This design was run with modified .lib files in place of the original ASAP7 PDK's. Gate delays, capacitances and power were changed (see the excerpt below), so these are not the results of the original ASAP7. The PDK's .lef, .gds and wire RC files are unchanged.

### src/rtl/bcd_setpoint_counter.sv
// rtl/bcd_setpoint_counter.sv - multi-digit BCD setpoint stepped by add/sub keys between MIN_VAL and MAX_VAL
// Hold-to-auto-repeat is built only when BCD_SETPOINT_AUTOREPEAT_EN is defined.
module bcd_setpoint_counter #(
  parameter int DIGITS        = 2,
  parameter int MIN_VAL       = 1,
  parameter int MAX_VAL       = 60,
  parameter int RST_VAL       = 2,
  parameter int WRAP          = 1,
  parameter int HOLD_DELAY    = 50_000_000,
  parameter int REPEAT_PERIOD = 10_000_000
) (
  input  logic                  clk,
  input  logic                  rst,
  input  logic                  key_add,
  input  logic                  key_sub,
  input  logic                  load,
  input  logic [4*DIGITS-1:0]   load_val,
  output logic [4*DIGITS-1:0]   set_val,
  output logic                  at_min,
  output logic                  at_max,
  output logic                  step_p,
  output logic                  limit_p,
  output logic                  load_err
);

  localparam int W = 4 * DIGITS;

  function automatic logic [W-1:0] to_bcd(input int v);
    logic [W-1:0] r;
    int t;
    r = '0;
    t = v;
    for (int i = 0; i < DIGITS; i++) begin
      r[4*i +: 4] = 4'(t % 10);
      t = t / 10;
    end
    return r;
  endfunction

  function automatic logic [W-1:0] bcd_inc(input logic [W-1:0] v);
    logic [W-1:0] r;
    logic c;
    r = v;
    c = 1'b1;
    for (int i = 0; i < DIGITS; i++) begin
      if (c) begin
        if (r[4*i +: 4] == 4'd9) begin
          r[4*i +: 4] = 4'd0;
        end else begin
          r[4*i +: 4] = r[4*i +: 4] + 4'd1;
          c = 1'b0;
        end
      end
    end
    return r;
  endfunction

  function automatic logic [W-1:0] bcd_dec(input logic [W-1:0] v);
    logic [W-1:0] r;
    logic b;
    r = v;
    b = 1'b1;
    for (int i = 0; i < DIGITS; i++) begin
      if (b) begin
        if (r[4*i +: 4] == 4'd0) begin
          r[4*i +: 4] = 4'd9;
        end else begin
          r[4*i +: 4] = r[4*i +: 4] - 4'd1;
          b = 1'b0;
        end
      end
    end
    return r;
  endfunction

  localparam logic [W-1:0] MIN_BCD = to_bcd(MIN_VAL);
  localparam logic [W-1:0] MAX_BCD = to_bcd(MAX_VAL);
  localparam logic [W-1:0] RST_BCD = to_bcd(RST_VAL);

  if (MIN_VAL >= MAX_VAL || MAX_VAL >= 10**DIGITS || RST_VAL < MIN_VAL ||
      RST_VAL > MAX_VAL || HOLD_DELAY < 1 || REPEAT_PERIOD < 1) begin : g_bad_params
    $error("bcd_setpoint_counter: illegal parameter set");
  end

  logic key_add_q, key_sub_q;
  logic inc_req, dec_req;
  logic rep_inc, rep_dec;
  logic do_inc, do_dec;

  assign inc_req = key_add & ~key_add_q & ~key_sub;
  assign dec_req = key_sub & ~key_sub_q & ~key_add;

`ifdef BCD_SETPOINT_AUTOREPEAT_EN
  localparam int RMAX = (HOLD_DELAY > REPEAT_PERIOD) ? HOLD_DELAY : REPEAT_PERIOD;
  localparam int CW   = (RMAX > 1) ? $clog2(RMAX) : 1;

  typedef enum logic [1:0] {IDLE, HOLD, REPEAT} rep_state_t;

  rep_state_t      rep_state;
  logic            dir_up;
  logic [CW-1:0]   rep_cnt;
  logic            keep;
  logic            rep_fire;

  // The repeat only survives while exactly the latched key is down and no load intervenes.
  assign keep     = ~load & (dir_up ? (key_add & ~key_sub) : (key_sub & ~key_add));
  assign rep_fire = keep & (((rep_state == HOLD)   && (rep_cnt == CW'(HOLD_DELAY - 1))) ||
                            ((rep_state == REPEAT) && (rep_cnt == CW'(REPEAT_PERIOD - 1))));
  assign rep_inc  = rep_fire & dir_up;
  assign rep_dec  = rep_fire & ~dir_up;

  always_ff @(posedge clk or posedge rst) begin
    if (rst) begin
      rep_state <= IDLE;
      dir_up    <= 1'b0;
      rep_cnt   <= '0;
    end else if (~load & (inc_req | dec_req)) begin
      rep_state <= HOLD;
      dir_up    <= inc_req;
      rep_cnt   <= '0;
    end else if (rep_state != IDLE && !keep) begin
      rep_state <= IDLE;
      rep_cnt   <= '0;
    end else begin
      case (rep_state)
        HOLD: begin
          if (rep_cnt == CW'(HOLD_DELAY - 1)) begin
            rep_cnt   <= '0;
            rep_state <= REPEAT;
          end else begin
            rep_cnt <= rep_cnt + 1'b1;
          end
        end
        REPEAT: begin
          if (rep_cnt == CW'(REPEAT_PERIOD - 1)) rep_cnt <= '0;
          else                                   rep_cnt <= rep_cnt + 1'b1;
        end
        default: ;
      endcase
    end
  end
`else
  assign rep_inc = 1'b0;
  assign rep_dec = 1'b0;
`endif

  assign do_inc = inc_req | rep_inc;
  assign do_dec = dec_req | rep_dec;

  logic           digits_ok;
  logic           load_ok;
  logic [W-1:0]   next_val;
  logic           next_step, next_limit, next_err;

  // Valid BCD orders the same as plain binary, so range checks compare the raw vectors.
  always_comb begin
    digits_ok = 1'b1;
    for (int i = 0; i < DIGITS; i++) begin
      if (load_val[4*i +: 4] > 4'd9) digits_ok = 1'b0;
    end
    load_ok = digits_ok && (load_val >= MIN_BCD) && (load_val <= MAX_BCD);
  end

  always_comb begin
    next_val   = set_val;
    next_step  = 1'b0;
    next_limit = 1'b0;
    next_err   = 1'b0;
    if (load) begin
      if (load_ok) begin
        next_val  = load_val;
        next_step = (load_val != set_val);
      end else begin
        next_err = 1'b1;
      end
    end else if (do_inc) begin
      if (set_val == MAX_BCD) begin
        next_limit = 1'b1;
        if (WRAP != 0) begin
          next_val  = MIN_BCD;
          next_step = 1'b1;
        end
      end else begin
        next_val  = bcd_inc(set_val);
        next_step = 1'b1;
      end
    end else if (do_dec) begin
      if (set_val == MIN_BCD) begin
        next_limit = 1'b1;
        if (WRAP != 0) begin
          next_val  = MAX_BCD;
          next_step = 1'b1;
        end
      end else begin
        next_val  = bcd_dec(set_val);
        next_step = 1'b1;
      end
    end
  end

  always_ff @(posedge clk or posedge rst) begin
    if (rst) begin
      set_val   <= RST_BCD;
      step_p    <= 1'b0;
      limit_p   <= 1'b0;
      load_err  <= 1'b0;
      key_add_q <= 1'b0;
      key_sub_q <= 1'b0;
    end else begin
      set_val   <= next_val;
      step_p    <= next_step;
      limit_p   <= next_limit;
      load_err  <= next_err;
      key_add_q <= key_add;
      key_sub_q <= key_sub;
    end
  end

  assign at_min = (set_val == MIN_BCD);
  assign at_max = (set_val == MAX_BCD);

endmodule

### config.mk
export PLATFORM = asap7
export DESIGN_NAME = bcd_setpoint_counter
export DESIGN_NICKNAME = d
export VERILOG_FILES = /design/src/rtl/bcd_setpoint_counter.sv
export SDC_FILE = /design/constraint.sdc
export NUM_CORES = 1
export LEC_CHECK = 0
export ABC_CLOCK_PERIOD_IN_PS = 400
export BUFFER_PORTS_ARGS = -buffer_cell BUFx4_ASAP7_75t_R
export CAP_MARGIN = 20
export CORE_UTILIZATION = 36
export CORNER = TC
export DETAILED_ROUTE_END_ITERATION = 8
export PLACE_DENSITY = 0.55
export SYNTH_ARGS = -nofsm -noshare
export SYNTH_HDL_FRONTEND = slang
export SYNTH_SLANG_ARGS = --single-unit
export TC_NLDM_LIB_FILES = /design/modified/asap7sc7p5t_AO_RVT_TT_nldm_211120.lib /design/modified/asap7sc7p5t_INVBUF_RVT_TT_nldm_220122.lib /design/modified/asap7sc7p5t_OA_RVT_TT_nldm_211120.lib /design/modified/asap7sc7p5t_SIMPLE_RVT_TT_nldm_211120.lib /design/modified/asap7sc7p5t_SEQ_RVT_TT_nldm_220123.lib
### constraint.sdc
# times in ps, capacitances in fF
create_clock -name clk -period 400 [get_ports clk]
set_input_delay 40 -clock clk [delete_from_list [all_inputs] [get_ports clk]]
set_output_delay 40 -clock clk [all_outputs]
set_load 5 [all_outputs]
### asap7_excerpts/config.mk
# Excerpt of asap7/config.mk
# A value set with ?= is a default, which the design's own settings replace.
export DONT_USE_CELLS          = *x1p*_ASAP7* *xp*_ASAP7*
export DONT_USE_CELLS          += SDF* ICG*
export PLACE_DENSITY ?= 0.60
export MIN_ROUTING_LAYER       ?= M2
export MIN_CLK_ROUTING_LAYER   ?= M4
export MAX_ROUTING_LAYER       ?= M7
### asap7_excerpts/tech.lef
# Excerpt of asap7/lef/asap7_tech_1x_201209.lef
LAYER M2
  TYPE ROUTING ;
  DIRECTION HORIZONTAL ;
  WIDTH 0.018 ;
  PITCH 0.045 0.036 ;
END M2
LAYER M3
  TYPE ROUTING ;
  DIRECTION VERTICAL ;
  PITCH 0.036 ;
  WIDTH 0.018 ;
END M3
LAYER M4
  TYPE ROUTING ;
  DIRECTION HORIZONTAL ;
  PITCH 0.048 ;
  WIDTH 0.024 ;
END M4
LAYER M5
  TYPE ROUTING ;
  DIRECTION VERTICAL ;
  PITCH 0.048 ;
  WIDTH 0.024 ;
END M5
LAYER M6
  TYPE ROUTING ;
  DIRECTION HORIZONTAL ;
  PITCH 0.064 ;
  WIDTH 0.032 ;
END M6
LAYER M7
  TYPE ROUTING ;
  DIRECTION VERTICAL ;
  PITCH 0.064 ;
  WIDTH 0.032 ;
  TYPE ROUTING ;
  DIRECTION VERTICAL ;
END M7
# Excerpt of asap7/lef/asap7sc7p5t_28_R_1x_220121a.lef
SITE asap7sc7p5t
  CLASS CORE ;
  SIZE 0.054 BY 0.270 ;
END asap7sc7p5t
### asap7_excerpts/setRC.tcl
# Excerpt of asap7/setRC.tcl
# Resistance in kohm and capacitance in fF, per um of wire. Final timing uses extracted values instead.
set_layer_rc -layer M2 -resistance 4.62311E-02 -capacitance 1.84542E-01
set_layer_rc -layer M3 -resistance 3.63251E-02 -capacitance 1.53955E-01
set_layer_rc -layer M4 -resistance 2.03083E-02 -capacitance 1.89434E-01
set_layer_rc -layer M5 -resistance 1.93005E-02 -capacitance 1.71593E-01
set_layer_rc -layer M6 -resistance 1.18619E-02 -capacitance 1.76146E-01
set_layer_rc -layer M7 -resistance 1.25311E-02 -capacitance 1.47030E-01
set_wire_rc -signal -resistance 3.23151E-02 -capacitance 1.73323E-01
set_wire_rc -clock -resistance 5.13971E-02 -capacitance 1.44549E-01
### asap7_excerpts/modified/cells.lib
/* modified .lib (not the original values) */
/* Excerpt of the modified library that the flow read. It holds, for a selection of cell families,
   the type with the most instances after synthesis. It also covers part of the worst setup path
   after synthesis. Delay tables are given for some arcs of that path, cut to the rows and columns
   near its slews and loads. Where several tables fit an arc's edges, the slowest sets its delay;
   tables that set no delay on this path are left out. The other tables are samples, cut to their
   first index points. Units and nominal conditions, the same in each file, are given once.
   Everything else is left out. */
/* /design/modified/asap7sc7p5t_AO_RVT_TT_nldm_211120.lib (modified) */
library (asap7sc7p5t_AO_RVT_TT_nldm_211120) {
  delay_model : table_lookup;
  capacitive_load_unit (1,ff);
  leakage_power_unit : "1pW";
  time_unit : "1ps";
  voltage_unit : "1V";
  nom_voltage : 0.7;
  lu_table_template (delay_template_7x7_x1) {
    variable_1 : input_net_transition;
    variable_2 : total_output_net_capacitance;
  }
  cell (AO21x1_ASAP7_75t_R) {
    area : 0.08748;
    leakage_power () {
      value : 95.8531;
    }
    pin (Y) {
      direction : output;
      function : "(A1 * A2) + (B)";
      max_capacitance : 46.08;
    }
    pin (A1) {
      direction : input;
      capacitance : 0.594947;
    }
    pin (A2) {
      direction : input;
      capacitance : 0.609921;
    }
    pin (B) {
      direction : input;
      capacitance : 0.610689;
    }
  }
  cell (AOI211x1_ASAP7_75t_R) {
    area : 0.17496;
    pin (Y) {
      direction : output;
      function : "(!A1 * !B * !C) + (!A2 * !B * !C)";
      max_capacitance : 46.08;
      timing () {
        related_pin : "C";
        timing_sense : negative_unate;
        timing_type : combinational;
        when : "(!A1 * A2 * !B)";
        cell_fall (delay_template_7x7_x1) {
          index_1 ("5, 10, 20");
          index_2 ("0.72, 1.44");
          values ( \
            "10.9632, 14.4855", \
            "13.4034, 16.9213", \
            "17.419, 21.8249" \
          );
        }
      }
    }
    pin (A1) {
      direction : input;
      capacitance : 0.878847;
    }
    pin (A2) {
      direction : input;
      capacitance : 0.968412;
    }
    pin (B) {
      direction : input;
      capacitance : 0.942319;
    }
    pin (C) {
      direction : input;
      capacitance : 1.03168;
    }
  }
}
/* /design/modified/asap7sc7p5t_INVBUF_RVT_TT_nldm_220122.lib (modified) */
library (asap7sc7p5t_INVBUF_RVT_TT_nldm_211120) {
  lu_table_template (delay_template_7x7_x1) {
    variable_1 : input_net_transition;
    variable_2 : total_output_net_capacitance;
  }
  cell (BUFx2_ASAP7_75t_R) {
    area : 0.0729;
    leakage_power () {
      value : 72.3058;
    }
    pin (Y) {
      direction : output;
      function : "A";
      max_capacitance : 92.16;
      timing () {
        related_pin : "A";
        timing_sense : positive_unate;
        timing_type : combinational;
        cell_rise (delay_template_7x7_x1) {
          index_1 ("10, 20");
          index_2 ("5.76, 11.52");
          values ( \
            "40.3009, 56.6415", \
            "44.7798, 61.1167" \
          );
        }
      }
    }
    pin (A) {
      direction : input;
      capacitance : 0.45948;
    }
  }
  cell (INVx1_ASAP7_75t_R) {
    area : 0.04374;
    leakage_power () {
      value : 35.8112;
    }
    pin (Y) {
      direction : output;
      function : "!A";
      max_capacitance : 46.08;
      timing () {
        related_pin : "A";
        timing_sense : negative_unate;
        timing_type : combinational;
        cell_rise (delay_template_7x7_x1) {
          index_1 ("40, 80");
          index_2 ("5.76, 11.52");
          values ( \
            "47.155, 73.7653", \
            "64.0971, 91.9848" \
          );
        }
      }
    }
    pin (A) {
      direction : input;
      capacitance : 0.719116;
    }
  }
}
/* /design/modified/asap7sc7p5t_OA_RVT_TT_nldm_211120.lib (modified) */
library (asap7sc7p5t_OA_RVT_TT_nldm_211120) {
  lu_table_template (delay_template_7x7_x1) {
    variable_1 : input_net_transition;
    variable_2 : total_output_net_capacitance;
  }
  power_lut_template (power_template_7x7_x1) {
    variable_1 : input_transition_time;
    variable_2 : total_output_net_capacitance;
  }
  cell (OA211x2_ASAP7_75t_R) {
    area : 0.11664;
    pin (Y) {
      direction : output;
      function : "(A1 * B * C) + (A2 * B * C)";
      max_capacitance : 92.16;
      timing () {
        related_pin : "A2";
        timing_sense : positive_unate;
        timing_type : combinational;
        cell_rise (delay_template_7x7_x1) {
          index_1 ("10, 20");
          index_2 ("1.44, 2.88, 5.76");
          values ( \
            "31.2546, 36.0544, 44.0554", \
            "34.7891, 39.625, 47.6174" \
          );
        }
      }
    }
    pin (A1) {
      direction : input;
      capacitance : 0.405116;
    }
    pin (A2) {
      direction : input;
      capacitance : 0.429034;
    }
    pin (B) {
      direction : input;
      capacitance : 0.326864;
    }
    pin (C) {
      direction : input;
      capacitance : 0.335697;
    }
  }
  cell (OA21x2_ASAP7_75t_R) {
    area : 0.10206;
    leakage_power () {
      value : 101.359;
    }
    pin (Y) {
      direction : output;
      function : "(A1 * B) + (A2 * B)";
      max_capacitance : 92.16;
      internal_power () {
        related_pin : "B";
        when : "(!A1 * A2)";
        rise_power (power_template_7x7_x1) {
          index_1 ("5, 10, 20");
          index_2 ("1.44, 2.88, 5.76");
          values ( \
            "0.175065, 0.183525, 0.192108", \
            "0.171332, 0.179537, 0.18834", \
            "0.167115, 0.170913, 0.180474" \
          );
        }
      }
    }
    pin (A1) {
      direction : input;
      capacitance : 0.460388;
    }
    pin (A2) {
      direction : input;
      capacitance : 0.48546;
    }
    pin (B) {
      direction : input;
      capacitance : 0.475303;
    }
  }
}
/* /design/modified/asap7sc7p5t_SIMPLE_RVT_TT_nldm_211120.lib (modified) */
library (asap7sc7p5t_SIMPLE_RVT_TT_nldm_211120) {
  lu_table_template (delay_template_7x7_x1) {
    variable_1 : input_net_transition;
    variable_2 : total_output_net_capacitance;
  }
  power_lut_template (power_template_7x7_x1) {
    variable_1 : input_transition_time;
    variable_2 : total_output_net_capacitance;
  }
  cell (AND4x1_ASAP7_75t_R) {
    area : 0.10206;
    leakage_power () {
      value : 76.4661;
    }
    pin (Y) {
      direction : output;
      function : "(A * B * C * D)";
      max_capacitance : 46.08;
      timing () {
        related_pin : "A";
        timing_sense : positive_unate;
        timing_type : combinational;
        cell_rise (delay_template_7x7_x1) {
          index_1 ("40, 80");
          index_2 ("0.72, 1.44");
          values ( \
            "48.0699, 53.7764", \
            "57.8543, 63.5903" \
          );
        }
      }
    }
    pin (A) {
      direction : input;
      capacitance : 0.475696;
    }
    pin (B) {
      direction : input;
      capacitance : 0.442017;
    }
    pin (C) {
      direction : input;
      capacitance : 0.439443;
    }
    pin (D) {
      direction : input;
      capacitance : 0.454223;
    }
  }
  cell (NAND2x1_ASAP7_75t_R) {
    area : 0.08748;
    leakage_power () {
      value : 47.4425;
    }
    pin (Y) {
      direction : output;
      function : "(!A) + (!B)";
      max_capacitance : 46.08;
      timing () {
        related_pin : "A";
        timing_sense : negative_unate;
        timing_type : combinational;
        cell_rise (delay_template_7x7_x1) {
          index_1 ("5, 10");
          index_2 ("0.72, 1.44, 2.88");
          values ( \
            "14.8393, 19.0781, 27.3456", \
            "17.2923, 21.6702, 29.9102" \
          );
        }
      }
      internal_power () {
        related_pin : "B";
        rise_power (power_template_7x7_x1) {
          index_1 ("5, 10, 20");
          index_2 ("0.72, 1.44, 2.88");
          values ( \
            "0.254002, 0.264106, 0.27229", \
            "0.24401, 0.251926, 0.261083", \
            "0.234125, 0.240148, 0.249272" \
          );
        }
      }
    }
    pin (A) {
      direction : input;
      capacitance : 0.792146;
    }
    pin (B) {
      direction : input;
      capacitance : 0.792265;
    }
  }
  cell (NOR2x1_ASAP7_75t_R) {
    area : 0.08748;
    leakage_power () {
      value : 35.287;
    }
    pin (Y) {
      direction : output;
      function : "(!A * !B)";
      max_capacitance : 46.08;
      timing () {
        related_pin : "A";
        timing_sense : negative_unate;
        timing_type : combinational;
        cell_rise (delay_template_7x7_x1) {
          index_1 ("5, 10");
          index_2 ("0.72, 1.44, 2.88");
          values ( \
            "18.6123, 24.2387, 35.3229", \
            "21.6276, 27.2985, 38.4403" \
          );
        }
      }
    }
    pin (A) {
      direction : input;
      capacitance : 0.921251;
    }
    pin (B) {
      direction : input;
      capacitance : 0.935806;
    }
  }
  cell (OR2x2_ASAP7_75t_R) {
    area : 0.08748;
    leakage_power () {
      value : 93.1153;
    }
    pin (Y) {
      direction : output;
      function : "(A) + (B)";
      max_capacitance : 92.16;
      timing () {
        related_pin : "A";
        timing_sense : positive_unate;
        timing_type : combinational;
        cell_rise (delay_template_7x7_x1) {
          index_1 ("5, 10");
          index_2 ("1.44, 2.88, 5.76");
          values ( \
            "35.1374, 41.5444, 53.0058", \
            "38.4877, 44.925, 56.3917" \
          );
        }
      }
    }
    pin (A) {
      direction : input;
      capacitance : 0.410441;
    }
    pin (B) {
      direction : input;
      capacitance : 0.421819;
    }
  }
  cell (TIEHIx1_ASAP7_75t_R) {
    area : 0.04374;
    leakage_power () {
      value : 0.359502;
    }
    pin (H) {
      direction : output;
      function : "1";
    }
  }
  cell (XOR2x2_ASAP7_75t_R) {
    area : 0.16038;
    leakage_power () {
      value : 148.363;
    }
    pin (Y) {
      direction : output;
      function : "(A * !B) + (!A * B)";
      max_capacitance : 92.16;
      timing () {
        related_pin : "A";
        timing_sense : positive_unate;
        timing_type : combinational;
        when : "!B";
        cell_rise (delay_template_7x7_x1) {
          index_1 ("5, 10, 20");
          index_2 ("1.44, 2.88, 5.76");
          values ( \
            "29.1166, 34.0547, 42.5177", \
            "30.6414, 35.5761, 44.0389", \
            "33.4686, 38.3803, 46.8137" \
          );
        }
      }
    }
    pin (A) {
      direction : input;
      capacitance : 0.911629;
    }
    pin (B) {
      direction : input;
      capacitance : 0.962311;
    }
  }
}
/* /design/modified/asap7sc7p5t_SEQ_RVT_TT_nldm_220123.lib (modified) */
library (asap7sc7p5t_SEQ_RVT_TT_nldm_220123) {
  lu_table_template (delay_template_7x7) {
    variable_1 : input_net_transition;
    variable_2 : total_output_net_capacitance;
  }
  power_lut_template (passive_power_template_7x1) {
    variable_1 : input_transition_time;
  }
  cell (DFFASRHQNx1_ASAP7_75t_R) {
    area : 0.37908;
    leakage_power () {
      value : 115.422;
    }
    pin (QN) {
      direction : output;
      function : "IQN";
      max_capacitance : 46.08;
      timing () {
        related_pin : "CLK";
        timing_sense : non_unate;
        timing_type : rising_edge;
        cell_fall (delay_template_7x7) {
          index_1 ("5, 10");
          index_2 ("0.72, 1.44");
          values ( \
            "100.97, 112.197", \
            "104.274, 115.526" \
          );
        }
      }
    }
    pin (CLK) {
      direction : input;
      capacitance : 0.384206;
      internal_power () {
        when : "(!D * !RESETN * !SETN * !QN)";
        rise_power (passive_power_template_7x1) {
          index_1 ("5, 10");
          values ( \
            "0.424552, 0.419932" \
          );
        }
      }
    }
    pin (D) {
      direction : input;
      capacitance : 0.466194;
    }
    pin (RESETN) {
      direction : input;
      capacitance : 0.614026;
    }
    pin (SETN) {
      direction : input;
      capacitance : 0.895944;
    }
    ff (IQN,IQNN) {
      clear : "!SETN";
      clocked_on : "CLK";
      next_state : "!D";
      preset : "!RESETN";
    }
  }
}
(results with the modified .lib)
# Word-level counts from Yosys, hierarchy flattened
# Cells that the tools add are included.
# totals
input_bits,13
register_bits,13
word_cells,72
# classes
bitwise,8
magnitude_cmp,4
n_eq_ne,7
reduce_logical,8
addsub,4
mux,34
# op_table
operator,n
$mux 8,6
$mux 4,6
$mux 1,22
$add 4x1->4 const B,2
$eq 4x4->1 const B,2
$eq 8x1->1 const B,1
$eq 8x7->1 const B,1
$ge 8x1->1 const B,1
$gt 4x4->1 const B,2
$le 8x7->1 const B,1
$logic_not 4->1,2
$ne 8x8->1,1
$sub 4x1->4 const B,2
$and 1x1->1,4
$ne 4x3->1 const B,1
$not 1->1,4
$reduce_and 4->1,1
$reduce_bool 4->1,1
$reduce_bool 3->1,1
$logic_and 1x1->1,2
$ne 2x1->1 const B,1
$reduce_and 2->1,1

# Logic depth before layout (Yosys ltp)
# depth
word_depth,11
ltp_mapped,8
mapped_depth_nobuf,6

# Worst setup path after synthesis
# Ideal clock, no wire load.
# synth_path
path_kind,reg2reg
start,register set_val[0]
end,register set_val[5]
arrival_time_ps,428.4
slack_ps,-78.0
t_required_ps,350.3
path_stages_with_launch,9
n_path_buf,2
path_cell_list,DFFASRHQNx1 BUFx2 INVx1 AND4x1 BUFx2 AO21x1 OA211x2 AOI211x1 AOI21x1
# synth_rtl
element,line_no,text
from (decl),18,"output logic [4*DIGITS-1:0] set_val,"
from (signal assigned),210,set_val <= next_val;
$eq 8x1->1 (*),n/a,
named net at_min,19,"output logic at_min,"
$mux 8,188,if (set_val == MIN_BCD) begin
$mux 8,187,end else if (do_dec) begin
$mux 8,176,end else if (do_inc) begin
$mux 8,169,if (load) begin
# Mark *: on every way through the listed nets, which the timed path passes. The rest lies on a longest branch. The select of a mux whose other input is x is not followed.
# A chain may end at the register's enable or synchronous reset.

# Worst setup path after layout
# layout_path
start,register set_val[7]
end,output port at_max
# layout_via
elab_chain_cells,1
# layout_lines
element,line_no,text
$eq 8x7->1,220,assign at_max = (set_val == MAX_BCD);
to (decl),20,"output logic at_max,"
# Every way passes these cells.

# The excerpt's cells in the synthesized netlist
# synth_cell_usage
lib_cell,n,total_area_um2
INVx1,16,0.700
DFFASRHQNx1,13,4.928
OA21x2,12,1.225
NAND2x1,11,0.962
BUFx2,10,0.729
AO21x1,9,0.787
NOR2x1,8,0.700
OA211x2,7,0.816
XOR2x2,6,0.962
AND4x1,5,0.510
OR2x2,5,0.437
AOI211x1,3,0.525
TIEHIx1,1,0.044
types not in the excerpt (22),47,5.934
total,153,19.260

# Slew, load and delay along the worst setup path after synthesis
# Ideal clock, no wire load.
# synth_launch
path_kind,reg2reg
launch_clk_at_ps,0.0
# synth_path_arcs
lib_cell,pins,edge_in_out,input_transition_ps,load_fF,cell_delay_ps,t_out_ps
DFFASRHQNx1,CLK to QN,rise to fall,0.0,0.83,99.3,99.3
BUFx2,A to Y,fall to fall,42.8,7.56,60.2,159.5
INVx1,A to Y,fall to rise,42.7,7.03,54.2,213.7
AND4x1,A to Y,rise to rise,79.4,0.46,55.6,269.3
BUFx2,A to Y,rise to rise,18.7,7.80,50.0,319.3
AO21x1,B to Y,rise to rise,53.6,0.43,33.5,352.8
OA211x2,A2 to Y,rise to rise,12.6,1.03,30.8,383.6
AOI211x1,C to Y,rise to fall,16.5,1.21,18.8,402.4
AOI21x1,B to Y,fall to rise,44.1,0.47,26.0,428.4
# synth_path_end
arrival_time_ps,428.4
t_required_ps,350.3
slack_ps,-78.0

(results with the modified .lib)
==> results.toml <==
[detailed_routing]
antenna_left = 0
firstDrtPassIters = 2
routedWlPerCell_um = 1.625
drt_first_iter_violations = 23
drt-vias-per-instance = 5.921
m2_length_um = 188
drc = 0
wl_m4_um = 32
m3WireLength_um = 217
vias = 1658
wl_um = 455

[synth]
synthDistinctLibCells = 35
ys_warn_count = 1
syn_area_sq_um = 19.26
synth_area_per_cell_sq_um = 0.1259
synth_top_area_share_pct = 25.59
ys_ff_latch = 13
yosysTopAreaCell = "DFFASRHQNx1"
yosys-top-cells-area = "DFFASRHQNx1 26%, OA21x2 6.4%, NAND2x1 5.0%, XOR2x2 5.0%, AOI21x1 4.2%"
async_flop_share_pct = 100.0
synth-main-ff-cell = "DFFASRHQNx1"
synth_seq_area_share_pct = 25.59
synth_cells = 153

[flow_run]
maxCapViolations = 0

[worst_hold_path]
hold_class = "in2async"

[placement]
gp_congestion = 0.4956
place_hpwl_um = 376.6
io_buffers = 25
dp.cells = 264
post-place-ws_ps = -36.08

[clocking]
max-clock-path-buffers = 2
cts_htree_levels = 1
cts_sinks = 13
cts_tree = "done"
worstSkewPairLatency_ps = 60
cts_buffers = 3
clk_pin_slew_worst_paths_ps = 37
root_buffer = "BUFx2"

[grt]
grt_pass1_vias = 1582
grt_overflow = 0
grt_start_max_net_pins = 14
grt_util_all_layers_pct = 6.678
grt_pass1_wl_um = 744

[critical_path]
startpoint_type = "register"
worstPathArrival_ps = 386
path_class = "reg2out"
cp_max_fo = 4
r2r.worst_path.cells = 6
required_ps = 360
cp-end-kind = "output pin"

[finish]
nets = 242
final_cells = 280
diodes = 0
final_util_pct = 55.40
drive_above_1_share_pct = 57.46
synthToLayoutAreaGrowth_pct = 46.10

[sta]
setup_slack_ps = -25.88
finalClockSkew_ps = 5.075
rsz0062_at_grt = "true"
clock.fmax_mhz = 2348
maxSlewHeadroom_pct = 61.78
finalHoldViolCount = 0
tightestPinTransition_ps = 122.3
timing.final.crit_period_ps = 425.9
finalCritPeriodShare_pct = 106.5
setup_violations = 10
drv_slew = 0

[power]
total_power_mw = 0.2885
p_leak_nw = 13.68
irDropWorstVdd_v = 0.001577
cellPowerDensity_nw_per_um2 = 10250

[floorplanning]
row_count = 26
die-area_sq_um = 86.75
pin_count = 26
core-area_sq_um = 50.80
die-width_um = 9.314
start_util_pct = 37.92
die_y_um = 9.314

[run_status]
status = "complete, but fails checks"
violations = "negative setup slack"
## critical path: stages (launching register included)
cell	delay, ps
DFFASRHQNx1	131
BUFx3	43
AND5x2	50
AND4x2	65
BUFx6f	37
## cell usage after synthesis, drive strengths merged, types with 2 or more instances
master and count:
AO21 9, OA31 2, NOR2 9, AND2 2, XOR2 6, OR4 4
DFFASRHQN 13, OA211 7, NOR3 3, AOI211 3, AND5 2, OAI21 2
BUF 16, AND3 4, INV 16, OR5 2, OR2 5, OA21 12
XNOR2 2, OR3 3, NAND2 11, AOI22 2, AND4 5, AOI21 7
## repair_timing
action | in CTS | in global routing
endpoints found under the hold margin | 14 | 2
hold buffers | 3 | 2
setup buffers | 7 | 0
pin swaps | 7 | 2
setup endpoints to repair | 11 | 12
resized for setup | 15 | 0
## cell families (layout without fill, tap and decap cells)
group           after synthesis  count (layout)  share of synthesized area [%]
simple gates                 50              50                          25.59
buf+inv                      32              95                          10.60
compound gates               49              49                          31.34
other cells                   1              13                         0.2271
xor+xnor                      8               8                          6.662
flops                        13              13                          25.59
## through the flow
stage               hold slack (ps)  TNS (ps)  instance area, sq um
floorplan                     18.84    -257.6                 20.34
global placement              57.25    -221.0                 26.24
detailed placement            57.80    -227.9                 26.24
CTS                          0.2750    -196.1                 27.99
global route                  5.153    -337.1                 28.14
finish                        6.451    -171.2                 28.14
## cell usage in the layout, fill, tap and decap left out, drive strengths merged, types with 2 or more instances in the layout
cell / instances
OA211: 7
OA31: 2
OAI21: 2
XOR2: 6
NOR2: 9
OA21: 12
OR4: 4
AOI21: 7
AOI22: 2
OR3: 3
DFFASRHQN: 13
NOR3: 3
AOI211: 3
INV: 16
BUF: 79
XNOR2: 2
NAND2: 11
OR5: 2
AND4: 5
OR2: 5
TIEHI: 13
AND5: 2
AO21: 9
AND2: 2
AND3: 4
## power by group
group | total, mW | internal, mW | switching, mW
clock network | 0.0259 | 0.0136 | 0.0123
logic | 0.189 | 0.111 | 0.0775
registers | 0.0737 | 0.0691 | 0.00452
## per-layer routing
metal | share of wire (%) | track usage, % | vias to the layer above
M1 | - | - | 671
M2 | 41 | 15.67 | 899
M3 | 48 | 13.03 | 72
M4 | 7.0 | 1.922 | 16
M5 | 3.5 | 1.860 | 0
M6 | 0 | 0 | 0
M7 | 0 | 0 | -
## area by class of cell
type                    count  area [sq um]
tie cells                  13        0.5686
inverters                  16        0.7582
multi-input cells         107         12.67
repair buffers             75         7.407
flip-flops and latches     13         4.928
clock buffers               4        0.2916
well taps                  52         1.516
fillers                   287         22.66
## sequential cells by signal, summed over array words and instances, names as in the netlist
| register | flops |
|---|---|
| load_err | 1 |
| set_val | 8 |
| key_add_q | 1 |
| limit_p | 1 |
| key_sub_q | 1 |
| step_p | 1 |
## final timing paths
check / startpoint / end / slack [ps]
hold reg to reg: key_sub_q / limit_p / 159
hold / removal: rst / set_val[4] / 6
max in group asynchronous: rst / set_val[1] / 290
setup / recovery: set_val[7] / at_max / -26
setup reg to reg: key_add_q / set_val[3] / -25
min in group clk: key_sub / key_sub_q / 8
Power figures use the tool's default switching activity.
